### src/rtl/stripe_animator.sv
// Frame-animated full-width horizontal stripe overlay for the VGA colour path.
// The position and blink state change only on the frame event, which falls in vertical blank.
// The pixel output is registered and lags the timing inputs by one clock.
module stripe_animator #(
   parameter int unsigned CW        = 11,
   parameter int unsigned COLOR_W   = 12,
   parameter int unsigned V_ACTIVE  = 480,
   parameter int unsigned STRIPE_H  = 32,
   parameter int unsigned INIT_Y    = 448,
   parameter int unsigned STEP      = 4,
   parameter int unsigned FRAME_DIV = 1
) (
   input  logic               clk,
   input  logic               reset_n,
   input  logic               en,
   input  logic [1:0]         mode,
   input  logic [COLOR_W-1:0] color_in,
   input  logic [CW-1:0]      hcount,
   input  logic [CW-1:0]      vcount,
   input  logic               blank,
   output logic [COLOR_W-1:0] color_out,
   output logic               frame_tick,
   output logic [CW-1:0]      stripe_y
);

   localparam int unsigned CW1 = CW + 1;
   localparam int unsigned DW  = (FRAME_DIV > 1) ? $clog2(FRAME_DIV) : 1;

   // Row arithmetic is done one bit wider so sums near the bottom cannot overflow.
   localparam logic [CW:0]   VA       = CW1'(V_ACTIVE);
   localparam logic [CW:0]   STEP_W   = CW1'(STEP);
   localparam logic [CW:0]   Y_MAX    = CW1'(V_ACTIVE - STRIPE_H);
   localparam logic [CW:0]   H_M1     = CW1'(STRIPE_H - 1);
   localparam logic [CW-1:0] Y_INIT   = CW'(INIT_Y);
   localparam logic [CW-1:0] STEP_N   = CW'(STEP);
   localparam logic [DW-1:0] DIV_LAST = DW'(FRAME_DIV - 1);

   localparam logic [1:0] M_STATIC = 2'b00;
   localparam logic [1:0] M_SCROLL = 2'b01;
   localparam logic [1:0] M_BOUNCE = 2'b10;
   localparam logic [1:0] M_BLINK  = 2'b11;

   // Bounce direction states
   localparam logic [0:0] DOWN = 1'b0;
   localparam logic [0:0] UP   = 1'b1;

   logic          cond, cond_q, evt;
   logic [1:0]    mode_q, mode_d;
   logic [0:0]    dir_q, dir_d;
   logic          vis_q, vis_d;
   logic [DW-1:0] div_q, div_d;
   logic [CW-1:0] y_d;
   logic [CW:0]   sum, bot;
   logic          hit;

   // Frame event: rising edge of the "first pixel of vblank" condition
   always_comb begin
      cond = (hcount == '0) && ({1'b0, vcount} == VA);
      evt  = cond && !cond_q;
   end

   // Animation next-state: mode latch, divider, and per-mode step action
   always_comb begin
      y_d    = stripe_y;
      dir_d  = dir_q;
      div_d  = div_q;
      vis_d  = vis_q;
      mode_d = mode_q;
      sum    = {1'b0, stripe_y} + STEP_W;
      if (evt) begin
         mode_d = mode;
         if (mode != mode_q) begin
            // A mode change restarts the animation and suppresses that frame's step
            div_d = '0;
            dir_d = DOWN;
            if (mode == M_STATIC || mode == M_BLINK) begin
               y_d   = Y_INIT;
               vis_d = 1'b1;
            end
         end else if (en) begin
            if (div_q == DIV_LAST) begin
               div_d = '0;
               case (mode_q)
                  M_SCROLL: begin
                     if (sum >= VA) y_d = CW'(sum - VA);
                     else           y_d = CW'(sum);
                  end
                  M_BOUNCE: begin
                     if (dir_q == DOWN) begin
                        if (sum >= Y_MAX) begin
                           y_d   = CW'(Y_MAX);
                           dir_d = UP;
                        end else begin
                           y_d = CW'(sum);
                        end
                     end else begin
                        if ({1'b0, stripe_y} <= STEP_W) begin
                           y_d   = '0;
                           dir_d = DOWN;
                        end else begin
                           y_d = stripe_y - STEP_N;
                        end
                     end
                  end
                  M_BLINK: vis_d = ~vis_q;
                  default: ;
               endcase
            end else begin
               div_d = div_q + 1'b1;
            end
         end
      end
   end

   // Stripe hit test; only scroll mode can place the stripe across the bottom edge
   always_comb begin
      bot = {1'b0, stripe_y} + H_M1;
      if (bot < VA) begin
         hit = (vcount >= stripe_y) && ({1'b0, vcount} <= bot);
      end else begin
         hit = (vcount >= stripe_y) || ({1'b0, vcount} <= (bot - VA));
      end
   end

   // Animation state registers
   always_ff @(posedge clk or negedge reset_n) begin
      if (!reset_n) begin
         cond_q     <= 1'b0;
         frame_tick <= 1'b0;
         stripe_y   <= Y_INIT;
         dir_q      <= DOWN;
         div_q      <= '0;
         vis_q      <= 1'b1;
         mode_q     <= M_STATIC;
      end else begin
         cond_q     <= cond;
         frame_tick <= evt;
         stripe_y   <= y_d;
         dir_q      <= dir_d;
         div_q      <= div_d;
         vis_q      <= vis_d;
         mode_q     <= mode_d;
      end
   end

   // Registered pixel output
   always_ff @(posedge clk or negedge reset_n) begin
      if (!reset_n) begin
         color_out <= '0;
      end else if (blank) begin
         color_out <= '0;
      end else if (hit && (mode_q != M_BLINK || vis_q)) begin
         color_out <= color_in;
      end else begin
         color_out <= '0;
      end
   end

endmodule

### config.mk
export PLATFORM = asap7
export DESIGN_NAME = stripe_animator
export DESIGN_NICKNAME = d
export VERILOG_FILES = /design/src/rtl/stripe_animator.sv
export SDC_FILE = /design/constraint.sdc
export NUM_CORES = 1
export LEC_CHECK = 0
export BUFFER_PORTS_ARGS = -buffer_cell BUFx2_ASAP7_75t_R
export CAP_MARGIN = 5
export CORE_AREA = 1 1 10.1 10.3
export CORNER = WC
export CTS_CLUSTER_DIAMETER = 8
export CTS_CLUSTER_SIZE = 10
export DETAILED_ROUTE_END_ITERATION = 16
export DIE_AREA = 0 0 11.1 11.3
export PLACE_DENSITY = 0.79
export SETUP_SLACK_MARGIN = 30.0
export SKIP_CTS_REPAIR_TIMING = 1
export SLEW_MARGIN = 20
export SYNTH_ARGS = -nofsm -noshare
export SYNTH_HDL_FRONTEND = slang
export SYNTH_SLANG_ARGS = --single-unit
export TNS_END_PERCENT = 1
### constraint.sdc
# times in ps, capacitances in fF
create_clock -name clk -period 624 [get_ports clk]
set_clock_uncertainty 5 [all_clocks]
set_input_delay 31.2 -clock clk [delete_from_list [all_inputs] [get_ports clk]]
set_output_delay 31.2 -clock clk [all_outputs]
set_load 3 [all_outputs]
After elaboration in Yosys (flattened, before gate mapping)
Index checks and enable logic that the tools add are counted.
- bits in registers: 30
- latch bits: 0
- RAM bits: 0
- memory bits (read-only): 0
- output and inout bits: 24
- word-level logic and storage cells: 76
- memories: 0
- $add $sub $neg: 6
- multipliers: 0
- div/mod/pow operators: 0
- order comparisons: 7
- equal/unequal tests: 9
- shift operators: 0
- multiplexer cells: 27
- bitwise logic cells: 1
- reductions and logical operators: 18
- operators by type and width (kind ; count):
    $mux W11 ; 8
    $ge A12 B9 Y1 const B ; 2
    $le A11 B12 Y1 ; 2
    $mux W12 ; 2
    $pmux W11 S2 ; 1
    $mux W1 ; 16
    $add A11 B3 Y12 const B ; 1
    $add A11 B5 Y12 const B ; 1
    $lt A12 B9 Y1 const B ; 1
    $sub A12 B9 Y12 const B ; 1
    $eq A11 B9 Y1 const B ; 1
    $ge A11 B11 Y1 ; 1
    $le A11 B3 Y1 const B ; 1
    $logic_not A11 Y1 ; 1
    $sub A11 B3 Y11 const B ; 1
    $sub A11 B9 Y11 const B ; 1
    $reduce_and A5 Y1 ; 2
    $eq A2 B2 Y1 const B ; 3
    $reduce_bool A2 Y1 ; 3
    $logic_and A1 B1 Y1 ; 4
    $ne A2 B1 Y1 const B ; 2
    $reduce_and A4 Y1 ; 1
    $logic_or A1 B1 Y1 ; 3
    $reduce_bool A3 Y1 ; 1
    other kinds (8) ; 8

Depth between registers and ports, before layout
Gate-level depths: netlist (run 1).
- word-level depth: 8
- gate-level depth with buffers: 12
- mapped depth without buffers: 8

Worst setup path after synthesis (run 1)
No wires, ideal clock.
- kind: register -> register
- start: reg stripe_y[3]
- end: reg color_out[10]
- setup time: 10.6 ps
- arrival: 574.4 ps
- data required time: 608.4 ps
- slack: 34.0 ps
- cell stages (with the launch flop): 12
- period minus slack after synthesis: 590.0 ps
- cells stage by stage: DFFASRHQNx1 > BUFx6f > AND3x2 > XNOR2x2 > AO21x1 > OA211x2 > OA211x2 > MAJx2 > AO32x1 > BUFx6f > OA211x2 > BUFx6f
- word-level cells in the longest chain between the ends: 8
- elaborated cells between the ends (all ways): 12
- those cells by class: add/sub: 2; order compare: 4; mux: 3; reduce/logical: 3
- ends and longest elaborated chain (what ; RTL line ; RTL):
    start: declaration ; 23 ; output logic [CW-1:0] stripe_y
    start signal: assignment ; 138 ; stripe_y <= y_d;
    $add A11 B5 Y12 ; 117 ; bot = {1'b0, stripe_y} + H_M1;
    $sub A12 B9 Y12 ; 121 ; hit = (vcount >= stripe_y) || ({1'b0, vcount} <= (bot - VA));
    $le A11 B12 Y1 ; 121 ;
    $logic_or A1 B1 Y1 ; 121 ;
    $mux W1 (*) ; 118 ; if (bot < VA) begin
    $logic_and A1 B1 Y1 (*) ; 152 ; end else if (hit && (mode_q != M_BLINK || vis_q)) begin
    $mux W12 (*) ; 152 ;
    $mux W12 (*) ; 150 ; end else if (blank) begin
    end signal: assignment ; 153 ; color_out <= color_in;
    end: declaration ; 21 ; output logic [COLOR_W-1:0] color_out,
Every way passes the cells marked *; elsewhere a longest branch is shown, timed or not.
A chain may end at the register's enable or synchronous reset.

Final worst setup path (run 1)
- start: reg stripe_y[3]
- end: reg color_out[8]
Same word-level chain as after synthesis.

==> results.toml, run 1 <==
[outcome]
status = "complete, no violations"

[power]
static-leakage-power_nw = 712
irDropWorstVdd_v = 0.000844
pwr_density_cell_mw_per_mm2 = 1300

[worst_setup_path]
timing.critical_path.max_delay_family = "compound AO/OA/AOI/OAI gates"
data_required_time_at_the_worst_endpoint_ps = 698
cp-startpoint = "stripe_y[3]"
setup.worst_path.start_class = "flop"
cp_cell_sequence = "BUFx2 -> AO31x2 -> OR2x2 -> AND3x1 -> OA211x2 -> OA211x2 -> MAJx2 -> AO32x2 -> OA211x2"
crit_slowest_cell = "DFFASRHQNx1"
timing.critical_path.mode_cell = "OA211x2"
rr_startpoint = "stripe_y[3]"
critPathKind = "flop to flop"
worstPathBufferInverterCount = 1
worst-endpoint-arrival_ps = 660
timing.critical_path.slowest_cell_delay_ps = 133
crit_path_end_kind = "flop"
r2r_slack_ps = 38
worst-path-max-fanout = 9

[clocking]
cts.sink_count = 27
clock_latency_ps = 80
cts.reportedPaths.clkPinSlew_ps = 77
cts_buffers = 3
ctsHtreeMaxLevel = 1
clock_tree_from_tritoncts = "done"
clock_path_buffers = 2
clk_root_buffer_cell = "BUFx2"

[die]
fp-row-count = 34
initial_utilization_pct = 56.1
floorplan.core_area_um2 = 83.3
die_h_um = 11.3
die_area_um2 = 125
die_x_um = 11.1
ioPinCount = 64

[logic_synthesis]
syn_avg_cell_area_um2 = 0.120
synth.area.top_cells = "DFFASRHQNx1, OA211x2, AO21x1"
synth_adder_area_share_pct = 1.12
synth.top_cells.by_count = "AO21x1, INVx1, OA211x2"
synth-simple-area-share_pct = 23.4
synth_cell_types = 42
synth-seq-area-share_pct = 21.9
asyncSetResetFlopFracSynth_pct = 100
synthXorXnorAreaFrac_pct = 8.27
synth_largest_area_cell = "DFFASRHQNx1"
postSynthCellCount = 391
synth_comb_area_leader = "compound AO/OA/AOI/OAI gates"
synthFlopType = "DFFASRHQNx1"
ys_ff_latch = 27
netlist_area_before_placement_um2 = 46.7
ys.warnings.count = 1
synth_compound_area_share_pct = 31.9
yosysTopAreaCellShare_pct = 21.9

[final_layout]
finalCoreUtilization_pct = 65.6
antenna_cells = 0
nNetsFinal = 531
signed_area_change_from_the_synthesized_netlist_to_the_final_layout_pct = 16.9
drive_above_1_share_pct = 49.6
postLayoutCellArea_um2 = 54.6

[timing]
setup_viol_count_final = 0
final_hold_fails = 0
rsz0062_at_grt = "true"
min_period_ps = 586
fmax_mhz = 1710
fin_setup_tns_ps = 0
final-max-slew-violation-count = 0
slew_hr_pct = 49.8
period_share_pct = 93.9
tightestPinTransition_ps = 161

[drt]
drtPass1Iterations = 4
drt_iter0_drc = 83
detail-route-antenna-nets = 0
drt_wl_total_um = 1040
vias = 4006
vias_per_cell = 7.18
drt_drc_violations_left = 0
routedWlPerCell_um = 1.86

[grt]
globalRouteTotalUtil_pct = 9.59
overflow = 0
grt_start_max_net_pins = 28
first_global_vias = 3468
first_pass_grt_wire_length_um = 1600

[hold_path]
hold_path.class = "primary input to flop"
min_from = "color_in[4]"

[placed_design]
place_hpwl_um = 785
routabilityCongestion = 0.582
placed_cell_area_um2 = 51.3
io_buffers = 61

[run]
max_cap_violations = 0
cells in the final DEF, fill, tap and decap left out, types with 3 or more instances in the layout:
master,instances
OAI21x1,9
BUFx6f,3
AND2x2,12
AO221x1,3
OR2x2,13
AOI21x1,10
BUFx2,111
INVx1,36
MAJx2,4
AND5x1,3
DFFASRHQNx1,27
OR3x1,20
XOR2x2,9
NAND2x1,16
BUFx3,3
OR4x1,11
AND3x1,17
AO21x1,36
OA21x2,28
XNOR2x2,14
OA211x2,31
AO32x1,3
NOR2x1,9
TIEHIx1,27
AND4x1,6
flip-flops by register name, summed over array words and instances, names as in the netlist:
signal	count
color_out	12
vis_q	1
cond_q	1
stripe_y	9
frame_tick	1
dir_q	1
mode_q	2
where the power goes:
| part | leakage (nW) | switching (mW) | internal [mW] |
|---|---|---|---|
| clock network | 4.24 | 0.0129 | 0.00467 |
| registers | 61.9 | 0.000287 | 0.0287 |
| logic | 646 | 0.0121 | 0.0119 |
worst paths after layout:
| kind | endpoint | cells after the start |
|---|---|---|
| min | color_out[4] | 3 |
| min reg2reg | vis_q | 2 |
| min in group asynchronous | stripe_y[8] | 5 |
| max | color_out[8] | 9 |
| max reg2reg | color_out[8] | 9 |
| max in group asynchronous | stripe_y[9] | 5 |
worst register-to-register path: stages (launching register included):
cell,delay (ps)
DFFASRHQNx1,133
BUFx2,48
AO31x2,47
OR2x2,52
AND3x1,29
OA211x2,52
OA211x2,52
MAJx2,46
AO32x2,68
OA211x2,54
kinds of logic (layout without fill, tap and decap cells):
logic type	after synthesis	count (layout)
AOI/OAI and AO/OA	134	135
other	2	29
xor gates and xnor gates	24	24
adders and majority gates	4	4
DFF	27	27
and+or+nand+nor	116	116
buffers and inverters	84	155
routing by layer:
| metal | track usage (%) | routed length [um] | share of wire, % | vias to the layer above |
|---|---|---|---|---|
| M1 | - | - | - | 1546 |
| M2 | 21.9 | 361 | 35 | 2154 |
| M3 | 20.3 | 534 | 51 | 278 |
| M4 | 2.62 | 115 | 11 | 28 |
| M5 | 1.47 | 27 | 2.6 | 0 |
| M6 | 0 | 0 | 0 | 0 |
| M7 | 0 | 0 | 0 | - |
final cells by class:
| cell class | instances | area (um2) |
|---|---|---|
| Multi-Input combinational cell | 279 | 30.6 |
| Fill cell | 475 | 28.7 |
| Sequential cell | 27 | 10.2 |
| Timing Repair Buffer | 114 | 8.57 |
| Tap cell | 68 | 1.98 |
| Inverter | 37 | 1.65 |
| Tie cell | 29 | 1.27 |
| Clock buffer | 3 | 0.219 |
| Clock inverter | 1 | 0.0875 |
through the flow:
step / power, mW / std cells / hold slack (ps) / setup slack (ps)
after CTS: 0.0687 / 524 / -32.6 / 14.1
final: 0.0711 / 558 / 11.9 / 38.0
after floorplan: 0.0484 / 418 / -16.6 / 34.0
after detailed placement: 0.0521 / 520 / 68.8 / 25.3
after global routing: 0.0733 / 558 / 9.31 / 30.6
after global placement: 0.0518 / 520 / 66.4 / 31.5
Note: power is estimated with default switching activity, not from simulation.
==> run 2: changes to the inputs <==
--- a/config.mk
+++ b/config.mk
@@ -7,13 +7,13 @@
 export LEC_CHECK = 0
 export BUFFER_PORTS_ARGS = -buffer_cell BUFx2_ASAP7_75t_R
 export CAP_MARGIN = 5
-export CORE_AREA = 1 1 10.1 10.3
+export CORE_AREA = 1 1 10.4 10.6
 export CORNER = WC
 export CTS_CLUSTER_DIAMETER = 8
 export CTS_CLUSTER_SIZE = 10
 export DETAILED_ROUTE_END_ITERATION = 16
-export DIE_AREA = 0 0 11.1 11.3
-export PLACE_DENSITY = 0.79
+export DIE_AREA = 0 0 11.4 11.6
+export PLACE_DENSITY = 0.75
 export SETUP_SLACK_MARGIN = 30.0
 export SKIP_CTS_REPAIR_TIMING = 1
 export SLEW_MARGIN = 20
==> run 2 against run 1 <==
Critical path type unchanged. Non-clock buffer count stayed put. Power down 0.58%. Via count is 0.95% lower. Largest cell class unchanged.
==> results.toml, run 2 (synthesis gave the netlist of run 1 again) <==
[timing]
final-max-slew-violation-count = 0
final_hold_fails = 0
fmax_mhz = 1700
tightestPinTransition_ps = 161
rsz0062_at_grt = "true"
setup_viol_count_final = 0
period_share_pct = 94.5
min_period_ps = 590
fin_setup_tns_ps = 0
slew_hr_pct = 49.7

[drt]
drt_wl_total_um = 1040
routedWlPerCell_um = 1.85
vias_per_cell = 7.07
drt_iter0_drc = 103
drtPass1Iterations = 4
detail-route-antenna-nets = 0
vias = 3968
drt_drc_violations_left = 0

[final_layout]
final_common_cell = "BUFx2"
reg.largest.list = "color_out (12), stripe_y (9), mode_q (2)"
signed_area_change_from_the_synthesized_netlist_to_the_final_layout_pct = 16.9
top_register = "color_out"
nNetsFinal = 532
postLayoutCellArea_um2 = 54.6
layout.cells.most_common_list = "BUFx2, INVx1, AO21x1"
largest_register_ffs = 12
antenna_cells = 0
drive_above_1_share_pct = 49.3

[die]
die_area_um2 = 132
initial_utilization_pct = 52.9
ioPinCount = 64
die_x_um = 11.4
die_h_um = 11.6
floorplan.core_area_um2 = 88.3
fp-row-count = 35

[grt]
overflow = 0
grt_start_max_net_pins = 28
first_global_vias = 3483
first_pass_grt_wire_length_um = 1600
globalRouteTotalUtil_pct = 8.85

[power]
static-leakage-power_nw = 710
irDropWorstVdd_v = 0.00106
pwr_density_cell_mw_per_mm2 = 1290
total_power_mw = 0.0707

[worst_setup_path]
setup.worst_path.start_class = "flop"
data_required_time_at_the_worst_endpoint_ps = 699
crit_path_end_kind = "flop"
critPathKind = "flop to flop"
worst-path-max-fanout = 6
worst-endpoint-arrival_ps = 665
count_of_cells_along_the_worst_register_to_register_path = 9

[clocking]
ctsHtreeMaxLevel = 1
cts_buffers = 3
cts.reportedPaths.clkPinSlew_ps = 73
cts.sink_count = 27
clock_tree_from_tritoncts = "done"
clock_path_buffers = 2
clk_root_buffer_cell = "BUFx2"
clock_latency_ps = 79

[hold_path]
whs_path_depth = 4
hold_path.class = "primary input to flop"

[placed_design]
routabilityCongestion = 0.555
placed_cell_area_um2 = 51.3
io_buffers = 61
place_hpwl_um = 780

[run]
max_cap_violations = 0

[outcome]
status = "complete, no violations"
run 2: cell types whose count changed in the layout (fill, tap and decap cells not counted), sizes merged:
cell   before  now
OA211      31   32
run 2: metrics by stage:
stage / setup WS (ps) / cells / hold slack [ps] / util [%]
floorplan: 34.0 / 418 / -16.6 / -
CTS: 5.63 / 525 / -31.5 / 58.5
global placement: 23.6 / 521 / 69.3 / 58.1
finish: 34.1 / 561 / 5.16 / 61.9
global route: 25.2 / 561 / 0.475 / 61.9
detailed placement: 15.7 / 521 / 69.6 / 58.1
run 2: worst max-delay path, stage by stage, from the launching register on:
cell and delay [ps]:
DFFASRHQNx1 127, BUFx3 44, AND3x4 46, XNOR2x1 41
OR3x1 48, OA211x2 60, OA211x2 52, MAJx2 46
AO32x2 67, OA211x2 53
run 2: where the power goes:
| group | switching, mW | internal, mW | leakage [nW] |
|---|---|---|---|
| logic | 0.0120 | 0.0119 | 644 |
| clock network | 0.0126 | 0.00465 | 4.24 |
| registers | 0.000279 | 0.0287 | 61.9 |
run 2: final cells by class:
class / count / area [um2]
clock buffers: 3 / 0.219
clock inverters: 1 / 0.0875
fillers: 475 / 33.6
inverters: 37 / 1.65
multi-input cells: 280 / 30.6
flip-flops and latches: 27 / 10.2
well taps: 70 / 2.04
tie cells: 29 / 1.27
repair buffers: 114 / 8.57
run 2: routing by layer:
layer	share of wire (%)	track usage (%)	wire length, um
M7	0	0	0
M6	0	0	0
M5	2.0	1.21	21
M4	10	1.83	105
M3	50	18.4	523
M2	37	21.2	389
run 2: final timing paths:
kind,startpoint,slack [ps],to
hold / removal,vcount[0],5,cond_q
setup reg to reg,stripe_y[2],34,color_out[2]
hold reg to reg,vis_q,108,vis_q
min in group asynchronous,reset_n,19,vis_q
setup / recovery,stripe_y[2],34,color_out[2]
max in group asynchronous,reset_n,516,stripe_y[2]
==> run 3: changes to the inputs <==
--- a/config.mk
+++ b/config.mk
@@ -5,15 +5,16 @@
 export SDC_FILE = /design/constraint.sdc
 export NUM_CORES = 1
 export LEC_CHECK = 0
+export ABC_AREA = 1
 export BUFFER_PORTS_ARGS = -buffer_cell BUFx2_ASAP7_75t_R
 export CAP_MARGIN = 5
-export CORE_AREA = 1 1 10.4 10.6
+export CORE_AREA = 1 1 10.1 10.3
 export CORNER = WC
 export CTS_CLUSTER_DIAMETER = 8
 export CTS_CLUSTER_SIZE = 10
 export DETAILED_ROUTE_END_ITERATION = 16
-export DIE_AREA = 0 0 11.4 11.6
-export PLACE_DENSITY = 0.75
+export DIE_AREA = 0 0 11.1 11.3
+export PLACE_DENSITY = 0.76
 export SETUP_SLACK_MARGIN = 30.0
 export SKIP_CTS_REPAIR_TIMING = 1
 export SLEW_MARGIN = 20
==> run 3 against run 2 <==
Setup slack worse by 7.9 ps. Power shrank 8.0%. Global-route usage increased by 0.052 points. Register-to-register slack got worse by 8 ps. Die area fell by 5.1%. Flip-flop and latch count did not move. Wire length fell by 8.6%. Critical path type unchanged. Critical endpoint unchanged. Largest power group unchanged.
==> results.toml, run 3 <==
[logic_synthesis]
synth_largest_area_cell = "DFFASRHQNx1"
synth.top_cells.by_count = "INVx1, NAND2x1, NOR2x1"
asyncSetResetFlopFracSynth_pct = 100
syn_avg_cell_area_um2 = 0.120
netlist_area_before_placement_um2 = 44.0
ys_ff_latch = 27
synthFlopType = "DFFASRHQNx1"
postSynthCellCount = 366
ys.warnings.count = 1
synth.area.top_cells = "DFFASRHQNx1, NAND2x1, XOR2x2"
synth-seq-area-share_pct = 23.3
yosysTopAreaCellShare_pct = 23.3
synth_cell_types = 42
synth.most_common_cell = "INVx1"

[drt]
routedWlPerCell_um = 1.64
detail-route-antenna-nets = 0
drt_drc_violations_left = 0
vias_per_cell = 6.27
drt_iter0_drc = 109
drtPass1Iterations = 3
vias = 3641
drt_wl_total_um = 950

[clocking]
ctsHtreeMaxLevel = 1
clock_latency_ps = 80
clock_path_buffers = 2
cts.reportedPaths.clkPinSlew_ps = 80
clk_root_buffer_cell = "BUFx2"
clock_tree_from_tritoncts = "done"
cts_buffers = 3
cts.sink_count = 27

[die]
floorplan.core_area_um2 = 83.3
initial_utilization_pct = 52.8
die_h_um = 11.3
fp-row-count = 34
ioPinCount = 64
die_area_um2 = 125
die_x_um = 11.1

[grt]
overflow = 0
first_pass_grt_wire_length_um = 1460
first_global_vias = 3301
grt_start_max_net_pins = 28
globalRouteTotalUtil_pct = 8.90

[placed_design]
post-place-ws_ps = 23.8
place_hpwl_um = 774
io_buffers = 61
routabilityCongestion = 0.576

[outcome]
status = "complete, no violations"

[power]
irDropWorstVdd_v = 0.000739
swShare_pct = 35.7
share_seq_of_total_power_pct = 41.6
static-leakage-power_nw = 673
power.share.clock_pct = 27.8
share_comb_of_total_power_pct = 30.5
cell_internal_pwr_mw = 0.0412
pwr_density_cell_mw_per_mm2 = 1170
switching_power_mw = 0.0232

[final_layout]
reg.largest.list = "color_out (12), stripe_y (9), mode_q (2)"
final_common_cell = "BUFx2"
signed_area_change_from_the_synthesized_netlist_to_the_final_layout_pct = 26.1
drive_above_1_share_pct = 42.1
antenna_cells = 0
layout.cells.most_common_list = "BUFx2, INVx1, NAND2x1"
top_register = "color_out"
largest_register_ffs = 12
nNetsFinal = 554

[timing]
fin_ws_ps = 26.2
final-max-slew-violation-count = 0
final_hold_fails = 0
period_share_pct = 95.8
min_period_ps = 598
tightestPinTransition_ps = 190
setup_viol_count_final = 0
fin_setup_tns_ps = 0
fmax_mhz = 1670
rsz0062_at_grt = "true"
slew_hr_pct = 40.7

[worst_setup_path]
worst-path-max-fanout = 8
crit_path_end_kind = "flop"
critPathKind = "flop to flop"
data_required_time_at_the_worst_endpoint_ps = 675
worst-endpoint-arrival_ps = 648
setup.worst_path.start_class = "flop"

[run]
max_cap_violations = 0

[hold_path]
hold_path.class = "primary input to flop"
run 3: cell count changes after synthesis, moves of 11 or more:
| cell | delta |
|---|---|
| AO21x1 | -14 |
| BUFx2 | -18 |
| BUFx6f | -13 |
| INVx1 | +13 |
| NAND2x1 | +28 |
| NOR2x1 | +22 |
| NOR2x2 | +11 |
| OA211x2 | -30 |
| OA21x2 | -20 |
| OAI21x1 | +19 |
| OR3x1 | -15 |
| XNOR2x2 | -13 |
| XOR2x2 | +12 |
run 3: path summary, 6_finish.rpt:
check / startpoint / end / slack (ps) / depth (start not counted)
max: stripe_y[4] / color_out[2] / 26 / 14
min: hcount[10] / cond_q / 6 / 4
max reg2reg: stripe_y[4] / color_out[2] / 26 / 14
min reg2reg: stripe_y[8] / stripe_y[8] / 90 / 1
max in group asynchronous: reset_n / stripe_y[10] / 515 / 5
min in group asynchronous: reset_n / vis_q / 18 / 5
run 3: power by group through the flow:
stage / clock network, mW / logic [mW] / registers (mW)
2_1_floorplan: 0 / 0.0109 / 0.0281
3_3_place_gp: 0 / 0.0164 / 0.0281
3_5_place_dp: 0 / 0.0165 / 0.0281
4_1_cts: 0.0183 / 0.0165 / 0.0271
5_1_grt: 0.0195 / 0.0208 / 0.0271
6_report: 0.0181 / 0.0199 / 0.0271
run 3: layout make-up:
cell class | instances | area, um2
tie cells | 29 | 1.27
fillers | 479 | 27.8
well taps | 68 | 1.98
multi-input cells | 266 | 29.3
inverters | 56 | 2.60
clock inverters | 1 | 0.117
repair buffers | 131 | 9.72
flip-flops and latches | 27 | 10.2
clock buffers | 3 | 0.219
run 3: cells by family (layout without fill, tap and decap cells):
logic type	Yosys count	in the layout	share of synthesized area [%]
AO/OA/AOI/OAI	87	87	22.4
buffers and inverters	71	191	10.0
adder cells (fa/ha/maj)	4	4	1.19
flip-flops	27	27	23.3
AND/OR/NAND/NOR	152	152	34.5
other	2	29	0.199
XOR/XNOR	23	23	8.42
run 3: critical path: stages (launching register included):
cell,delay [ps]
DFFASRHQNx1,130
INVx5,18
OAI21x1,48
NOR3x2,57
BUFx3,41
NOR2x1,17
XOR2x2,45
OAI21x1,17
NOR2x1,32
NAND3x1,33
NAND2x1,19
AOI21x1,20
OAI21x1,21
BUFx6f,44
NOR2x2,18
run 3: layer usage:
metal	routed length [um]	vias to the layer above	global-route usage, %
M7	0	-	0
M6	0	0	0
M5	42	0	2.32
M4	80	45	1.74
M3	503	218	19.5
M2	324	1926	19.4
M1	-	1452	-
run 3: per-stage QoR:
| stage | util [%] | area (um2) | cells | hold slack, ps | power (mW) |
|---|---|---|---|---|---|
| after global routing | 66.6 | 55.4 | 581 | 3.02 | 0.0674 |
| after global placement | 62.2 | 51.8 | 534 | 68.3 | 0.0444 |
| final | 66.6 | 55.4 | 581 | 6.09 | 0.0651 |
| after floorplan | - | 45.1 | 393 | -16.6 | 0.0389 |
| after CTS | 62.6 | 52.1 | 538 | -34.7 | 0.0619 |
| after detailed placement | 62.2 | 51.8 | 534 | 69.6 | 0.0445 |
